## src/rtl/vote_tally_arbiter_if.sv

```systemverilog
// vote_tally_arbiter_if: booth request/grant and election status bundle
//   master : drives start, finish, req, vote; receives ack, phase, tallies, result display
//   slave  : the tally arbiter side of the same signals
interface vote_tally_arbiter_if #(
   parameter int NUM_BOOTHS = 2,
   parameter int CNT_W      = 8
);
   logic                    start;
   logic                    finish;
   logic [NUM_BOOTHS-1:0]   req;
   logic [2*NUM_BOOTHS-1:0] vote;
   logic [NUM_BOOTHS-1:0]   ack;
   logic [1:0]              phase;
   logic [CNT_W-1:0]        count_c1;
   logic [CNT_W-1:0]        count_c2;
   logic [CNT_W-1:0]        count_nulo;
   logic [1:0]              result_sel;
   logic [CNT_W-1:0]        result_value;
   logic                    result_valid;
   modport master (
      output start, finish, req, vote,
      input  ack, phase, count_c1, count_c2, count_nulo, result_sel, result_value, result_valid
   );
   modport slave (
      input  start, finish, req, vote,
      output ack, phase, count_c1, count_c2, count_nulo, result_sel, result_value, result_valid
   );
endinterface

```

## src/rtl/vote_tally_arbiter.sv

```systemverilog
// vote_tally_arbiter: round-robin shared vote tally for NUM_BOOTHS booths with election phase control
//   clock, reset : rising-edge clock, synchronous active-high reset
//   bus (slave)  : start/finish strobes and per-booth req/vote in; ack, phase, C1/C2/Nulo tallies,
//                  result selector/value/valid out
module vote_tally_arbiter #(
   parameter int NUM_BOOTHS = 2,
   parameter int CNT_W      = 8
) (
   input logic                 clock,
   input logic                 reset,
   vote_tally_arbiter_if.slave bus
);
   localparam int PTR_W = (NUM_BOOTHS > 1) ? $clog2(NUM_BOOTHS) : 1;
   typedef enum logic [1:0] {IDLE = 2'd0, OPEN = 2'd1, CLOSED = 2'd2} phase_t;
   phase_t                phase_q;
   logic                  start_q, finish_q, valid_q;
   logic [NUM_BOOTHS-1:0] ack_q, elig;
   logic [PTR_W-1:0]      ptr_q, idx, win;
   logic [CNT_W-1:0]      c1_q, c2_q, nulo_q;
   logic [1:0]            sel_q, code;
   logic                  start_e, finish_e, gnt;
   function automatic logic [CNT_W-1:0] sat_inc(input logic [CNT_W-1:0] v);
      return (&v) ? v : v + 1'b1;
   endfunction
   assign start_e  = bus.start & ~start_q;
   assign finish_e = bus.finish & ~finish_q;
   assign code     = 2'(bus.vote >> {win, 1'b0});
   // a booth acked this cycle is masked so it cannot win twice in a row
   always_comb begin
      elig = bus.req & ~ack_q;
      gnt  = 1'b0;
      win  = ptr_q;
      idx  = ptr_q;
      // scan downward so the eligible booth nearest the pointer is written last
      for (int k = NUM_BOOTHS - 1; k >= 0; k--) begin
         idx = PTR_W'((int'(ptr_q) + k) % NUM_BOOTHS);
         if (elig[idx]) begin
            gnt = 1'b1;
            win = idx;
         end
      end
   end
   always_ff @(posedge clock) begin
      if (reset) begin
         phase_q  <= IDLE;
         start_q  <= 1'b0;
         finish_q <= 1'b0;
         ack_q    <= '0;
         ptr_q    <= '0;
         c1_q     <= '0;
         c2_q     <= '0;
         nulo_q   <= '0;
         sel_q    <= 2'd0;
         valid_q  <= 1'b0;
      end else begin
         start_q  <= bus.start;
         finish_q <= bus.finish;
         ack_q    <= '0;
         case (phase_q)
            IDLE: if (start_e) begin
               phase_q <= OPEN;
               c1_q    <= '0;
               c2_q    <= '0;
               nulo_q  <= '0;
            end
            OPEN: if (finish_e) begin
               phase_q <= CLOSED;
               sel_q   <= 2'd0;
               valid_q <= 1'b1;
            end else if (gnt) begin
               ack_q <= NUM_BOOTHS'(1) << win;
               ptr_q <= (int'(win) == NUM_BOOTHS - 1) ? '0 : win + 1'b1;
               if (code == 2'd0) c1_q <= sat_inc(c1_q);
               else if (code == 2'd1) c2_q <= sat_inc(c2_q);
               else nulo_q <= sat_inc(nulo_q);
            end
            CLOSED: if (start_e) begin
               phase_q <= OPEN;
               c1_q    <= '0;
               c2_q    <= '0;
               nulo_q  <= '0;
               sel_q   <= 2'd0;
               valid_q <= 1'b0;
            end else if (finish_e) begin
               sel_q <= (sel_q == 2'd2) ? 2'd0 : sel_q + 2'd1;
            end
            default: phase_q <= IDLE;
         endcase
      end
   end
   assign bus.ack          = ack_q;
   assign bus.phase        = phase_q;
   assign bus.count_c1     = c1_q;
   assign bus.count_c2     = c2_q;
   assign bus.count_nulo   = nulo_q;
   assign bus.result_sel   = sel_q;
   assign bus.result_valid = valid_q;
   assign bus.result_value = (phase_q != CLOSED) ? '0 : (sel_q == 2'd0) ? c1_q : (sel_q == 2'd1) ? c2_q : nulo_q;
endmodule

```

## src/flat_wrapper.sv

```systemverilog
// flat-port wrapper written by rule: the top's interface ports become plain ports
module vote_tally_arbiter_flat 
#(
   parameter int NUM_BOOTHS = 2,
   parameter int CNT_W      = 8
)
  (clock, reset, bus_start, bus_finish, bus_req, bus_vote, bus_ack, bus_phase, bus_count_c1, bus_count_c2, bus_count_nulo, bus_result_sel, bus_result_value, bus_result_valid);
  vote_tally_arbiter_if #(.NUM_BOOTHS(NUM_BOOTHS), .CNT_W(CNT_W)) bus_i ();
  input logic clock;
  input logic reset;
  input wire logic [$bits(bus_i.start)-1:0] bus_start;
  input wire logic [$bits(bus_i.finish)-1:0] bus_finish;
  input wire logic [$bits(bus_i.req)-1:0] bus_req;
  input wire logic [$bits(bus_i.vote)-1:0] bus_vote;
  output wire logic [$bits(bus_i.ack)-1:0] bus_ack;
  output wire logic [$bits(bus_i.phase)-1:0] bus_phase;
  output wire logic [$bits(bus_i.count_c1)-1:0] bus_count_c1;
  output wire logic [$bits(bus_i.count_c2)-1:0] bus_count_c2;
  output wire logic [$bits(bus_i.count_nulo)-1:0] bus_count_nulo;
  output wire logic [$bits(bus_i.result_sel)-1:0] bus_result_sel;
  output wire logic [$bits(bus_i.result_value)-1:0] bus_result_value;
  output wire logic [$bits(bus_i.result_valid)-1:0] bus_result_valid;
  assign bus_i.start = bus_start;
  assign bus_i.finish = bus_finish;
  assign bus_i.req = bus_req;
  assign bus_i.vote = bus_vote;
  assign bus_ack = bus_i.ack;
  assign bus_phase = bus_i.phase;
  assign bus_count_c1 = bus_i.count_c1;
  assign bus_count_c2 = bus_i.count_c2;
  assign bus_count_nulo = bus_i.count_nulo;
  assign bus_result_sel = bus_i.result_sel;
  assign bus_result_value = bus_i.result_value;
  assign bus_result_valid = bus_i.result_valid;
  vote_tally_arbiter #(.NUM_BOOTHS(NUM_BOOTHS), .CNT_W(CNT_W)) u_core (.clock(clock), .reset(reset), .bus(bus_i));
endmodule
```

## config.mk

```make
export PLATFORM = asap7
export DESIGN_NAME = vote_tally_arbiter_flat
export DESIGN_NICKNAME = d
export VERILOG_FILES = /design/src/rtl/vote_tally_arbiter_if.sv /design/src/rtl/vote_tally_arbiter.sv /design/src/flat_wrapper.sv
export SDC_FILE = /design/constraint.sdc
export NUM_CORES = 1
export LEC_CHECK = 0
export BUFFER_PORTS_ARGS = -buffer_cell BUFx2_ASAP7_75t_R
export CAP_MARGIN = 0
export CORE_MARGIN = 1.5
export CORE_UTILIZATION = 45
export CORNER = TC
export CTS_CLUSTER_DIAMETER = 8
export CTS_CLUSTER_SIZE = 14
export DETAILED_ROUTE_END_ITERATION = 12
export GPL_ROUTABILITY_DRIVEN = 0
export PLACE_DENSITY = 0.67
export SLEW_MARGIN = 5
export SYNTH_ARGS = -nofsm -noshare
export SYNTH_HDL_FRONTEND = slang
export SYNTH_SLANG_ARGS = --single-unit
```

## constraint.sdc

```tcl
# times in ps, capacitances in fF
create_clock -name clock -period 716 [get_ports clock]
set_clock_uncertainty 15 [all_clocks]
set_input_delay 107.4 -clock clock [delete_from_list [all_inputs] [get_ports clock]]
set_output_delay 107.4 -clock clock [all_outputs]
set_load 0.5 [all_outputs]
```

# After elaboration in Yosys (flattened, before gate mapping)
# Index checks and enable logic that the tools add are counted.
[op_classes]
addsub = 6
order_cmp = 2
n_eq_ne = 19
n_shift = 2
n_mux = 41
bitwise_logic = 9
reduce_logical = 17
[op_table]
columns = ["op", "n"]
rows = [
  ["8-bit 2-to-1 mux", 18],
  ["8-bit one-hot mux with 2 select lines", 3],
  ["8-bit by 1-bit adder with 8-bit output, second input constant", 3],
  ["8-bit AND reduction", 3],
  ["2-bit inequality test, second input constant", 7],
  ["7-bit AND reduction", 2],
  ["2-bit 2-to-1 mux", 6],
  ["2-bit by 1-bit inequality test with 1-bit output, second input constant", 6],
  ["1-bit 2-to-1 mux", 11],
  ["3-bit AND reduction", 3],
  ["2-bit one-hot mux with 2 select lines", 2],
  ["2-bit by 1-bit equality test with 1-bit output, second input constant", 3],
  ["2-bit logical NOT", 3],
  ["6-bit AND reduction", 1],
  ["1-bit NOT", 5],
  ["2-bit equality test, second input constant", 2],
  ["1-bit by 2-bit less-than comparator with 1-bit output, second input constant", 2],
  ["2-bit nonzero test", 2],
  ["4-bit OR reduction", 1],
  ["4-bit by 2-bit right shift with 2-bit output", 1],
  ["3-bit by 1-bit inequality test with 1-bit output, second input constant", 1],
  ["1-bit adder, second input constant", 2],
  ["2-bit by 1-bit adder with 2-bit output, second input constant", 1],
  ["1-bit AND", 2],
  ["other kinds (6)", 6],
]
[totals]
reg_bits = 34
input_bits = 10
output_inout_bits = 39
wordCells = 106

# Depth between registers and ports, before layout
# Gate-level depths: netlist of run 1.
[depth]
word_depth = 13
ltp_mapped = 7
ltp_nobuf = 5

# Least setup slack after synthesis of run 1
# Ideal clock, no wire load.
[synth_timing]
path_type = "input to register"
from = "input bus_req[0]"
to = "register u_core.nulo_q[2] (netlist: u_core.bus.count_nulo[2])"
setup_time_ps = 20.0
arrival_ps = 321.5
required_time_ps = 681.0
slack_ps = 359.5
stages = 6
n_path_buf = 1
cell_sequence = "BUFx4f > AO21x1 > OA211x2 > AOI211x1 > AND5x1 > OA31x2"
[synth_between]
elab_chain_len = 9
word_cells_on_any_way = 16
cone_classes = "eq/ne (4); shift (1); mux (8); bitwise (1); reduce/logical (2)"
[synth_lines]
columns = ["item", "line", "text"]
rows = [
  ["start, declared", "flat_wrapper.sv:13", "input wire logic [$bits(bus_i.req)-1:0] bus_req;"],
  ["2-bit AND *", "vote_tally_arbiter.sv:30", "elig = bus.req & ~ack_q;"],
  ["1-bit 2-to-1 mux (implied by the code) (2 in series)", "vote_tally_arbiter.sv:37", "if (elig[idx]) begin"],
  ["1-bit 2-to-1 mux (2 in series)", "vote_tally_arbiter.sv:37", ""],
  ["4-bit by 2-bit right shift with 2-bit output", "vote_tally_arbiter.sv:27", "assign code = 2'(bus.vote >> {win, 1'b0});"],
  ["2-bit by 1-bit equality test with 1-bit output or 2-bit logical NOT (tied branches)", "vote_tally_arbiter.sv:74, vote_tally_arbiter.sv:73", ""],
  ["2-bit inequality test (no source line)", "-", ""],
  ["7-bit AND reduction (no source line) *", "-", ""],
  ["end signal, assigned", "vote_tally_arbiter.sv:75", "else nulo_q <= sat_inc(nulo_q);"],
  ["end, declared", "vote_tally_arbiter.sv:19", "logic [CNT_W-1:0] c1_q, c2_q, nulo_q;"],
]
# Every way passes the cells marked *; elsewhere a longest branch is shown, timed or not. The select of a mux whose other input is x is not followed.
# A chain may end at the register's enable or synchronous reset.

# Worst setup path in the final report of run 1
[layout_timing]
from = "register u_core.sel_q[0] (netlist: u_core.bus.result_sel[0])"
to = "output bus_result_value[2]"
[layout_between]
elab_chain_len = 4
word_cells_on_any_way = 5
cone_classes = "eq/ne (1); mux (3); reduce/logical (1)"
[layout_lines]
columns = ["item", "line", "text"]
rows = [
  ["start, declared", "vote_tally_arbiter.sv:20", "logic [1:0] sel_q, code;"],
  ["start signal, assigned", "vote_tally_arbiter.sv:85", "sel_q <= (sel_q == 2'd2) ? 2'd0 : sel_q + 2'd1;"],
  ["2-bit by 1-bit equality test with 1-bit output", "vote_tally_arbiter.sv:98", "assign bus.result_value = (phase_q != CLOSED) ? '0 : (sel_q == 2'd0) ? c1_q : (sel_q == 2'd1) ? c2_q : nulo_q;"],
  ["8-bit 2-to-1 mux", "vote_tally_arbiter.sv:98", ""],
  ["8-bit 2-to-1 mux * (2 in series)", "vote_tally_arbiter.sv:98", ""],
  ["end, declared", "flat_wrapper.sv:21", "output wire logic [$bits(bus_i.result_value)-1:0] bus_result_value;"],
]
# Every way passes the cells marked *; elsewhere a longest branch is shown, timed or not.

==> results of run 1 <==
cells in the final DEF, fill, tap and decap left out, types with 4 or more instances in the layout:
cell                  Yosys  final
AND2x2_ASAP7_75t_R       11     11
AND3x1_ASAP7_75t_R       12     12
AND4x1_ASAP7_75t_R        6      6
AND5x1_ASAP7_75t_R       11     11
AO21x1_ASAP7_75t_R       16     16
AO31x2_ASAP7_75t_R        4      4
AOI211x1_ASAP7_75t_R     14     14
BUFx2_ASAP7_75t_R        18     55
DFFHQNx1_ASAP7_75t_R     34     34
INVx1_ASAP7_75t_R        39     39
NAND2x1_ASAP7_75t_R      11     11
NOR2x1_ASAP7_75t_R       21     21
OA211x2_ASAP7_75t_R      21     21
OA21x2_ASAP7_75t_R       20     20
OA31x2_ASAP7_75t_R        9      9
OAI21x1_ASAP7_75t_R       5      5
OR2x2_ASAP7_75t_R        16     16
OR3x1_ASAP7_75t_R        11     11
OR4x1_ASAP7_75t_R         6      6
area by class of cell:
type	count	area (um2)	share of cell area [%]
Inverter	41	1.823	4.324
Timing Repair Buffer	48	3.499	8.302
Clock buffer	7	0.5103	1.211
Multi-Input combinational cell	214	24.48	58.08
Sequential cell	34	9.914	23.52
Tap cell	66	1.925	4.566
flip-flops by register name (all words and copies together) (netlist names):
register / cells
u_core.bus.ack: 2
u_core.bus.count_c1: 8
u_core.bus.count_c2: 8
u_core.bus.count_nulo: 8
u_core.bus.phase: 2
u_core.bus.result_sel: 2
u_core.bus.result_valid: 1
u_core.finish_q: 1
u_core.ptr_q: 1
u_core.start_q: 1
logic make-up after synthesis:
group | after synthesis | synth area share, %
buf+inv | 64 | 9.893
flops | 34 | 25.97
simple gates | 110 | 27.50
compound gates | 104 | 36.63
power groups by stage:
stage / clock (mW) / sequential (mW) / combinational, mW
after floorplan: 0 / 0.0597 / 0.0215
after global placement: 0 / 0.0607 / 0.0229
after detailed placement: 0 / 0.0607 / 0.0230
after CTS: 0.0286 / 0.0582 / 0.0231
after global routing: 0.0302 / 0.0582 / 0.0242
final: 0.0286 / 0.0582 / 0.0232
worst max-delay path, cell delays in order, from the launching register on:
cell and delay, ps:
DFFHQNx1_ASAP7_75t_R 92, INVx1_ASAP7_75t_R 48, OA211x2_ASAP7_75t_R 48, AOI211x1_ASAP7_75t_R 18, BUFx2_ASAP7_75t_R 24
metrics by stage:
step	cell area [um2]	utilization [%]	power (mW)	std cells	worst slack [ps]
floorplan	38.17	-	0.08116	312	359.5
global placement	41.64	50.91	0.08359	403	321.1
detailed placement	41.64	50.91	0.08369	403	315.6
CTS	42.15	51.53	0.1098	410	311.5
global route	42.15	51.53	0.1126	410	300.3
finish	42.15	51.53	0.1100	410	311.1
final timing paths:
path	endpoint	slack [ps]	cells after the start
worst max-delay path	bus_result_value[2]	311	4
worst min-delay path	u_core.start_q	58	2
worst max register to register	u_core.bus.count_nulo[2]	358	5
worst min register to register	u_core.bus.count_nulo[7]	64	2
metal layers:
| layer | routed length [um] | vias up | track usage (%) |
|---|---|---|---|
| M6 | 0 | 0 | 0 |
| M1 | - | 1189 | - |
| M3 | 440 | 226 | 15.45 |
| M5 | 35 | 0 | 1.780 |
| M7 | 0 | - | 0 |
| M4 | 93 | 39 | 2.181 |
| M2 | 354 | 1661 | 16.51 |
cell usage after synthesis:
cell,instances
AOI211x1_ASAP7_75t_R,14
OA21x2_ASAP7_75t_R,20
NOR3x2_ASAP7_75t_R,1
OR2x2_ASAP7_75t_R,16
AO31x2_ASAP7_75t_R,4
INVx1_ASAP7_75t_R,39
AND3x1_ASAP7_75t_R,12
AOI22x1_ASAP7_75t_R,1
BUFx6f_ASAP7_75t_R,3
OR2x4_ASAP7_75t_R,1
NOR2x1_ASAP7_75t_R,21
AND2x2_ASAP7_75t_R,11
OAI22x1_ASAP7_75t_R,3
AOI21x1_ASAP7_75t_R,3
NAND3x1_ASAP7_75t_R,1
BUFx3_ASAP7_75t_R,1
OA211x2_ASAP7_75t_R,21
AO32x1_ASAP7_75t_R,2
OR5x1_ASAP7_75t_R,1
OR4x1_ASAP7_75t_R,6
OAI21x1_ASAP7_75t_R,5
NAND2x1_ASAP7_75t_R,11
OA31x2_ASAP7_75t_R,9
DFFHQNx1_ASAP7_75t_R,34
AND4x1_ASAP7_75t_R,6
INVx2_ASAP7_75t_R,2
AO221x1_ASAP7_75t_R,2
AO21x1_ASAP7_75t_R,16
AO211x2_ASAP7_75t_R,1
BUFx2_ASAP7_75t_R,18
AND5x1_ASAP7_75t_R,11
OA221x2_ASAP7_75t_R,1
AO22x1_ASAP7_75t_R,1
AO21x2_ASAP7_75t_R,1
BUFx4f_ASAP7_75t_R,1
OR3x1_ASAP7_75t_R,11
OR5x2_ASAP7_75t_R,1
==> load_flow_metrics.sql, run 1 <==
INSERT INTO impl_metrics (metric_group, metric, value, unit) VALUES
('floorplanning', 'core_area', '81.79', 'um2'),
('clock_network', 'post_cts_resized', '0', ''),
('setup_path', 'reg2reg_from', 'u_core.bus.phase[1]', ''),
('synthesis', 'synth.lib_cells_used.distinct', '37', ''),
('clock_network', 'clock-sinks', '34', ''),
('synthesis', 'mappedNetlistNets', '322', ''),
('layout', 'nFillCells', '456', ''),
('synthesis', 'synth.ff_latch_count', '34', ''),
('timing', 'whs', '58.24', 'ps'),
('timing', 'layout_min_cycle_time', '404.9', 'ps'),
('clock_network', 'cts-buffers-inserted', '5', ''),
('clock_network', 'cts.path.max_buffers', '2', ''),
('synthesis', 'post-synth-top-area-cell', 'DFFHQNx1_ASAP7_75t_R', ''),
('floorplanning', 'fp.dieH', '12.21', 'um'),
('clock_network', 'tritoncts', 'built', ''),
('clock_network', 'cts.htree.levels', '2', ''),
('detailed_routing', 'route.antenna.remaining_nets', '0', ''),
('floorplanning', 'start_util', '46.67', '%'),
('detailed_routing', 'routed-via-count', '3115', ''),
('pwr', 'cellInternalPower', '0.07463', 'mW'),
('setup_path', 'critical_path_peak_fanout', '12', ''),
('placement', 'numPortBuffers', '48', ''),
('pwr', 'power.share.clock', '26.0', '%'),
('timing', 'worst-slew-pin-transition', '190.2', 'ps'),
('synthesis', 'post_synthesis_average_cell_area', '0.1223', 'um2'),
('setup_path', 'critPathKind', 'reg -> out', ''),
('floorplanning', 'fp-row-count', '33', ''),
('pwr', 'total_power_density_per_cell_area', '2609', 'mW/mm2'),
('timing', 'finalCritPeriodShare', '56.55', '%'),
('timing', 'final-max-slew-violation-count', '0', ''),
('pwr', 'p_switching', '0.03529', 'mW'),
('synthesis', 'mappedNetlistArea', '38.17', 'um2'),
('timing', 'timing.fmax', '2470', 'MHz'),
('global_route', 'grt_pass1_wl', '1450', 'um'),
('layout', 'antenna_cells', '0', ''),
('outcome', 'run_status', 'finished, final reports clean', ''),
('setup_path', 'required', '594', 'ps'),
('clock_network', 'clock_latency', '52', 'ps'),
('clock_network', 'ctsHoldBuffers', '0', ''),
('synthesis', 'synth_top_cell_area_share', '25.97', '%'),
('global_route', 'gr-usage-all-layers', '7.444', '%'),
('clock_network', 'post_cts.repair.setup_buffers', '0', ''),
('global_route', 'grt_remaining_overflow', '0', ''),
('setup_path', 'worst_setup_path_startpoint', 'u_core.bus.result_sel[0]', ''),
('floorplanning', 'ioPinCount', '49', ''),
('pwr', 'power.static_leakage', '37.47', 'nW'),
('timing', 'report.final.setup_viol', '0', ''),
('detailed_routing', 'finalWirelength', '924', 'um'),
('detailed_routing', 'post-route-drc-count', '0', ''),
('detailed_routing', 'via_per_inst', '7.598', ''),
('global_route', 'grt_max_degree', '28', ''),
('pwr', 'power_switching_share', '32.10', '%'),
('detailed_routing', 'route.detailed.wl_per_inst', '2.254', 'um'),
('detailed_routing', 'drt_iter0_markers', '80', ''),
('setup_path', 'startpoint_class_of_the_critical_path', 'register', ''),
('job', 'cap_violations', '0', ''),
('floorplanning', 'area_enclosed_by_the_die_boundary', '149.1', 'um2'),
('layout', 'fraction_of_layout_cells_with_a_size_suffix_above_1', '41.86', '%'),
('clock_network', 'cts_root_buf', 'BUFx2_ASAP7_75t_R', ''),
('pwr', 'power.ir.vdd_worst', '0.6008', 'mV'),
('hold_path', 'min-delay-path-class', 'in -> reg', ''),
('detailed_routing', 'drtPass1Iterations', '3', ''),
('pwr', 'combPwrFrac', '21.1', '%'),
('timing', 'slew_margin_rel', '40.56', '%'),
('synthesis', 'synth.yosys.seq_area_share', '25.97', '%'),
('pwr', 'share_seq_of_total_power', '52.9', '%'),
('timing', 'report.final.hold_viol_count', '0', ''),
('synthesis', 'yosys-top-cells-area', 'DFFHQNx1_ASAP7_75t_R (26%), AOI211x1_ASAP7_75t_R (6.4%), OA211x2_ASAP7_75t_R (6.4%)', ''),
('hold_path', 'hp-start', 'bus_start', ''),
('setup_path', 'critPathCaptureType', 'output port', ''),
('synthesis', 'netlist_instances', '312', ''),
('synthesis', 'yosys_warnings', '1', ''),
('clock_network', 'cts_clock_pin_slew_for_the_worst_setup_and_hold_paths', '32', 'ps'),
('timing', 'finalSetupTns', '0', 'ps'),
('layout', 'numnets_final', '354', ''),
('floorplanning', 'dieWidth', '12.21', 'um'),
('setup_path', 'timing.critical_path.arrival', '283', 'ps'),
('global_route', 'first_global_vias', '2904', ''),
('timing', 'grt_setup_unrepaired', 'false', ''),
('layout', 'area.growth.synth_to_final', '10.43', '%'),
('placement', 'dp_hpwl', '691.4', 'um');
(Power assumes the default switching activity.)
==> run 2, diff against run 1 <==
==> constraint.sdc (replaced) <==
# times in ps, capacitances in fF
create_clock -name clock -period 380 [get_ports clock]
set_clock_uncertainty 15 [all_clocks]
set_input_delay 57 -clock clock [delete_from_list [all_inputs] [get_ports clock]]
set_output_delay 57 -clock clock [all_outputs]
set_load 0.5 [all_outputs]
==> run 2 against run 1 <==
Effect of this change:
- cell area up 2.7%
- largest cell class unchanged
- total power up 100%
- combinational power rose by 97%
- highest routed layer unchanged
- final cell count is 2.7% higher
- sequential cell count unchanged
- count of clock-buffer cells in the layout rose by 1
- core utilization up 1.4 points
- register-to-register slack got worse by 310 ps
- critical path depth fell by 1
- via count rose by 2.2%
- sequential power increased by 87%
==> load_flow_metrics.sql, run 2 (synthesis gave the netlist of run 1 again) <==
INSERT INTO impl_metrics (metric_group, metric, value, unit) VALUES
('setup_path', 'critical_path_peak_fanout', '10', ''),
('detailed_routing', 'drt_iter0_markers', '90', ''),
('clock_network', 'clock-sinks', '34', ''),
('setup_path', 'required', '308', 'ps'),
('timing', 'slew_margin_rel', '63.29', '%'),
('clock_network', 'cts.path.max_buffers', '2', ''),
('detailed_routing', 'route.antenna.remaining_nets', '0', ''),
('setup_path', 'critPathCaptureType', 'output port', ''),
('global_route', 'gr-usage-m4', '2.713', '%'),
('global_route', 'grt_pass1_wl', '1474', 'um'),
('pwr', 'power.ir.vdd_worst', '1.554', 'mV'),
('setup_path', 'rr_worst_depth', '5', ''),
('floorplanning', 'ioPinCount', '49', ''),
('detailed_routing', 'routed-via-count', '3184', ''),
('clock_network', 'cts.htree.levels', '2', ''),
('global_route', 'm2_usage', '16.78', '%'),
('pwr', 'power_switching_share', '30.87', '%'),
('setup_path', 'critical_path.reg2reg.endpoint', 'u_core.bus.count_nulo[2]', ''),
('layout', 'final_common_cell', 'BUFx2_ASAP7_75t_R', ''),
('placement', 'post-place-ws', '51.33', 'ps'),
('timing', 'layout_min_cycle_time', '334.6', 'ps'),
('clock_network', 'clock_latency', '53', 'ps'),
('global_route', 'grt_max_degree', '17', ''),
('hold_path', 'min-delay-path-class', 'in -> reg', ''),
('floorplanning', 'start_util', '46.67', '%'),
('setup_path', 'slowest_stage', 'DFFHQNx1_ASAP7_75t_R', ''),
('layout', 'fraction_of_layout_cells_with_a_size_suffix_above_1', '43.66', '%'),
('detailed_routing', 'via_per_inst', '7.563', ''),
('pwr', 'power.static_leakage', '39.54', 'nW'),
('detailed_routing', 'drtPass1Iterations', '4', ''),
('detailed_routing', 'post-route-drc-count', '0', ''),
('clock_network', 'cts-buffers-inserted', '5', ''),
('floorplanning', 'area_enclosed_by_the_die_boundary', '149.1', 'um2'),
('pwr', 'p_switching', '0.06918', 'mW'),
('placement', 'dp_hpwl', '708', 'um'),
('layout', 'nFillCells', '468', ''),
('job', 'cap_violations', '0', ''),
('layout', 'antenna_cells', '0', ''),
('clock_network', 'ctsHoldBuffers', '0', ''),
('clock_network', 'post_cts_resized', '0', ''),
('placement', 'placedCellCount', '413', ''),
('timing', 'report.final.hold_viol_count', '0', ''),
('timing', 'finalCritPeriodShare', '88.04', '%'),
('timing', 'setup_ws', '45.43', 'ps'),
('timing', 'report.final.setup_viol', '0', ''),
('setup_path', 'crit_path_max_incr_delay', '87', 'ps'),
('floorplanning', 'fp-row-count', '33', ''),
('setup_path', 'reg2reg_slack', '48', 'ps'),
('layout', 'finalCoreUtilization', '52.91', '%'),
('floorplanning', 'core_area', '81.79', 'um2'),
('placement', 'numPortBuffers', '48', ''),
('pwr', 'power.share.clock', '30.9', '%'),
('clock_network', 'cts_root_buf', 'BUFx2_ASAP7_75t_R', ''),
('detailed_routing', 'finalWirelength', '940', 'um'),
('timing', 'final-max-slew-violation-count', '0', ''),
('clock_network', 'post_cts.repair.setup_buffers', '0', ''),
('setup_path', 'critPathKind', 'reg -> out', ''),
('detailed_routing', 'route.detailed.wl_per_inst', '2.233', 'um'),
('pwr', 'share_seq_of_total_power', '48.8', '%'),
('floorplanning', 'fp.dieH', '12.21', 'um'),
('layout', 'final_cell_mix', 'BUFx2_ASAP7_75t_R (54), INVx1_ASAP7_75t_R (39), DFFHQNx1_ASAP7_75t_R (34)', ''),
('pwr', 'combPwrFrac', '20.3', '%'),
('layout', 'numnets_final', '364', ''),
('timing', 'finalSetupTns', '0', 'ps'),
('global_route', 'first_global_vias', '2867', ''),
('timing', 'whs', '6.289', 'ps'),
('global_route', 'busiest_layer', 'M2', ''),
('clock_network', 'cts_clock_pin_slew_for_the_worst_setup_and_hold_paths', '34', 'ps'),
('global_route', 'gr-usage-all-layers', '7.604', '%'),
('setup_path', 'startpoint_class_of_the_critical_path', 'register', ''),
('timing', 'grt_setup_unrepaired', 'false', ''),
('floorplanning', 'dieWidth', '12.21', 'um'),
('clock_network', 'tritoncts', 'built', ''),
('setup_path', 'critPathCapture', 'bus_result_value[2]', ''),
('timing', 'timing.fmax', '2989', 'MHz'),
('setup_path', 'worst_setup_path_startpoint', 'u_core.bus.phase[0]', ''),
('global_route', 'grt_remaining_overflow', '0', ''),
('layout', 'layout.cells.non_filler', '421', ''),
('outcome', 'run_status', 'finished, final reports clean', ''),
('global_route', 'grt_use_m3', '15.45', '%'),
('pwr', 'total_power_density_per_cell_area', '5178', 'mW/mm2'),
('setup_path', 'cp_cell_sequence', 'NAND2x1 > AOI211x1 > BUFx2', ''),
('setup_path', 'reg2reg_from', 'u_core.bus.ack[0]', ''),
('timing', 'worst-slew-pin-transition', '117.5', 'ps'),
('pwr', 'cellInternalPower', '0.1549', 'mW'),
('setup_path', 'timing.critical_path.arrival', '263', 'ps'),
('layout', 'area.growth.synth_to_final', '13.37', '%');
[run 2: cell count changes in the layout (fill, tap and decap cells not counted)]
cell,change
BUFx10_ASAP7_75t_R,+1
BUFx4f_ASAP7_75t_R,+1
BUFx2_ASAP7_75t_R,-1
BUFx3_ASAP7_75t_R,+10
[run 2: metal layers]
metal,vias up,wire (um)
M1,1210,-
M3,232,454
M7,-,0
M5,0,36
M6,0,0
M4,48,107
M2,1694,342
[run 2: how the worst min path moves through the flow]
stage / from / end / cells after the start
global placement: u_core.bus.count_nulo[4] / u_core.bus.count_nulo[4] / 2
floorplan: bus_finish / u_core.finish_q / 1
detailed placement: u_core.bus.count_nulo[4] / u_core.bus.count_nulo[4] / 2
global route: bus_finish / u_core.finish_q / 2
finish: bus_start / u_core.start_q / 2
CTS: bus_start / u_core.start_q / 2
[run 2: layout make-up]
| cell class | count | area [um2] | share of cell area [%] |
|---|---|---|---|
| multi-input cells | 214 | 24.48 | 56.57 |
| repair buffers | 58 | 4.374 | 10.11 |
| clock buffers | 8 | 0.7582 | 1.752 |
| flip-flops and latches | 34 | 9.914 | 22.91 |
| inverters | 41 | 1.823 | 4.212 |
| well taps | 66 | 1.925 | 4.447 |
[run 2: through the flow]
stage               total power [mW]  cell area [um2]
global route                  0.2306            43.27
global placement              0.1591            42.52
CTS                           0.2240            43.27
floorplan                     0.1529            38.17
detailed placement            0.1591            42.52
finish                        0.2241            43.27
[run 2: power by group through the flow]
stage	clock (mW)	sequential, mW	combinational [mW]
after floorplan	0	0.112	0.0404
after global placement	0	0.114	0.0451
after detailed placement	0	0.114	0.0451
after CTS	0.0696	0.109	0.0451
after global routing	0.0739	0.109	0.0474
final	0.0692	0.109	0.0456
[run 2: critical path: cells and delay by family (launching register included)]
kind | cells | cell delay (ps)
AND/OR/NAND/NOR | 1 | 67
AO/OA/AOI/OAI | 1 | 27
buffers and inverters | 1 | 27
flip-flops | 1 | 87
==> run 3, diff against run 2 <==
--- a/config.mk
+++ b/config.mk
@@ -8,13 +8,13 @@
 export BUFFER_PORTS_ARGS = -buffer_cell BUFx2_ASAP7_75t_R
 export CAP_MARGIN = 0
 export CORE_MARGIN = 1.5
-export CORE_UTILIZATION = 45
+export CORE_UTILIZATION = 57
 export CORNER = TC
 export CTS_CLUSTER_DIAMETER = 8
 export CTS_CLUSTER_SIZE = 14
 export DETAILED_ROUTE_END_ITERATION = 12
 export GPL_ROUTABILITY_DRIVEN = 0
-export PLACE_DENSITY = 0.67
+export PLACE_DENSITY = 0.82
 export SLEW_MARGIN = 5
 export SYNTH_ARGS = -nofsm -noshare
 export SYNTH_HDL_FRONTEND = slang
==> run 3 against run 2 <==
Effect of this change:
- first-iteration DRC count increased by 26%
- via count is 0.85% lower
- count of clock-buffer cells in the layout down 2
- hold slack is essentially flat
- final cell count fell by 2.9%
- non-clock buffer count is 3 lower
- sequential share of layout area is 0.38 points higher
- sequential cell count unchanged
- critical path depth is 1 higher
- largest cell class unchanged
- wire length fell by 6.4%
- maximum frequency decreased by 3.7%
==> load_flow_metrics.sql, run 3 (synthesis gave the netlist of run 1 again) <==
INSERT INTO impl_metrics (metric_group, metric, value, unit) VALUES
('global_route', 'grt_max_degree', '17', ''),
('clock_network', 'cts_root_buf', 'BUFx2_ASAP7_75t_R', ''),
('setup_path', 'crit_path_max_incr_delay', '91', 'ps'),
('layout', 'fraction_of_layout_cells_with_a_size_suffix_above_1', '43.02', '%'),
('clock_network', 'post_cts.repair.setup_buffers', '0', ''),
('timing', 'layout_min_cycle_time', '347.5', 'ps'),
('setup_path', 'cp_cell_sequence', 'INVx1 > OA211x2 > AOI211x1 > BUFx2', ''),
('global_route', 'grt_remaining_overflow', '0', ''),
('floorplanning', 'start_util', '59.78', '%'),
('pwr', 'total_power_density_per_cell_area', '4930', 'mW/mm2'),
('layout', 'multi_input_area', '24.48', 'um2'),
('setup_path', 'critPathCaptureType', 'output port', ''),
('timing', 'worst-slew-pin-transition', '177.2', 'ps'),
('setup_path', 'critical_path_peak_fanout', '12', ''),
('placement', 'post-place-ws', '51.19', 'ps'),
('floorplanning', 'dieWidth', '11.18', 'um'),
('clock_network', 'cts.path.max_buffers', '2', ''),
('timing', 'grt_setup_unrepaired', 'false', ''),
('layout', 'area.growth.synth_to_final', '11.54', '%'),
('detailed_routing', 'drtPass1Iterations', '2', ''),
('floorplanning', 'core_area', '63.85', 'um2'),
('timing', 'finalCritPeriodShare', '91.45', '%'),
('global_route', 'grt_pass1_wl', '1394', 'um'),
('global_route', 'gr-usage-all-layers', '8.705', '%'),
('layout', 'seq_area', '9.914', 'um2'),
('setup_path', 'slowest_stage', 'DFFHQNx1_ASAP7_75t_R', ''),
('setup_path', 'timing.critical_path.arrival', '275', 'ps'),
('floorplanning', 'ioPinCount', '49', ''),
('setup_path', 'critPathKind', 'reg -> out', ''),
('layout', 'antenna_cells', '0', ''),
('clock_network', 'post_cts_resized', '0', ''),
('clock_network', 'clock_latency', '53', 'ps'),
('layout', 'final_common_cell', 'BUFx2_ASAP7_75t_R', ''),
('timing', 'finalSetupTns', '0', 'ps'),
('detailed_routing', 'via_per_inst', '7.719', ''),
('layout', 'numnets_final', '361', ''),
('timing', 'final-max-slew-violation-count', '0', ''),
('setup_path', 'required', '308', 'ps'),
('clock_network', 'cts.htree.levels', '2', ''),
('timing', 'report.final.hold_viol_count', '0', ''),
('clock_network', 'cts_clock_pin_slew_for_the_worst_setup_and_hold_paths', '34', 'ps'),
('job', 'cap_violations', '0', ''),
('outcome', 'run_status', 'finished, final reports clean', ''),
('detailed_routing', 'finalWirelength', '880', 'um'),
('clock_network', 'cts-buffers-inserted', '5', ''),
('timing', 'setup_ws', '32.51', 'ps'),
('floorplanning', 'fp-row-count', '29', ''),
('layout', 'nFillCells', '396', ''),
('detailed_routing', 'route.antenna.remaining_nets', '0', ''),
('clock_network', 'tritoncts', 'built', ''),
('clock_network', 'clock-sinks', '34', ''),
('timing', 'slew_margin_rel', '44.63', '%'),
('detailed_routing', 'post-route-drc-count', '0', ''),
('timing', 'timing.fmax', '2878', 'MHz'),
('detailed_routing', 'route.detailed.wl_per_inst', '2.152', 'um'),
('clock_network', 'ctsHoldBuffers', '0', ''),
('pwr', 'power.static_leakage', '38.74', 'nW'),
('layout', 'final_cell_mix', 'BUFx2_ASAP7_75t_R (53), INVx1_ASAP7_75t_R (39), DFFHQNx1_ASAP7_75t_R (34)', ''),
('hold_path', 'min-delay-path-class', 'in -> reg', ''),
('placement', 'numPortBuffers', '48', ''),
('timing', 'report.final.setup_viol', '0', ''),
('pwr', 'power.ir.vdd_worst', '1.566', 'mV'),
('detailed_routing', 'drt_iter0_markers', '113', ''),
('floorplanning', 'fp.dieH', '11.18', 'um'),
('setup_path', 'startpoint_class_of_the_critical_path', 'register', ''),
('floorplanning', 'area_enclosed_by_the_die_boundary', '125.1', 'um2'),
('placement', 'dp_hpwl', '665.6', 'um'),
('detailed_routing', 'routed-via-count', '3157', ''),
('global_route', 'first_global_vias', '2858', '');
-- run 3: cell count changes in the layout (fill, tap and decap cells not counted), sizes merged --
| cell | previous run | this run |
|---|---|---|
| BUF | 66 | 61 |
| INV | 41 | 42 |
-- run 3: power breakdown --
| part | switching (mW) | internal, mW |
|---|---|---|
| registers | 0.00174 | 0.107 |
| clock network | 0.0363 | 0.0193 |
| logic | 0.0294 | 0.0162 |
| total | 0.0675 | 0.142 |
-- run 3: metrics by stage --
stage          hold WS, ps  instances  cell area (um2)  utilization, %  total power [mW]
6_report             6.321        409            42.57           66.68            0.2099
5_1_grt              2.697        409            42.57           66.68            0.2146
4_1_cts              4.017        409            42.57           66.68            0.2095
3_5_place_dp         66.34        402            42.02           65.81            0.1584
3_3_place_gp         65.21        402            42.02           65.81            0.1580
2_1_floorplan        49.04        312            38.17               -            0.1529
-- run 3: layout make-up --
type | count | area share, %
Clock inverter | 1 | 0.1712
Tap cell | 58 | 3.973
Clock buffer | 6 | 1.130
Multi-Input combinational cell | 214 | 57.50
Timing Repair Buffer | 55 | 9.658
Inverter | 41 | 4.281
Sequential cell | 34 | 23.29
-- run 3: layer usage --
layer  wire (um)  global-route usage, %  share of wire [%]
M7             0                      0                  0
M6             0                      0                  0
M5            25                  2.200                2.8
M4            99                  2.356                 11
M3           442                  17.98                 50
M2           312                  19.43                 35
-- run 3: worst paths after layout --
check / slack [ps] / startpoint / depth (start not counted) / end
setup / recovery: 33 / u_core.bus.result_sel[0] / 4 / bus_result_value[3]
hold / removal: 6 / bus_finish / 2 / u_core.finish_q
setup reg to reg: 49 / u_core.bus.ack[0] / 5 / u_core.bus.count_nulo[2]
hold reg to reg: 66 / u_core.bus.count_nulo[4] / 2 / u_core.bus.count_nulo[4]
-- run 3: worst max-delay path: cells and delay by family, from the launching register on --
kind / cells / cell delay (ps)
DFF: 1 / 91
buffers and inverters: 2 / 68
AOI/OAI and AO/OA: 2 / 62
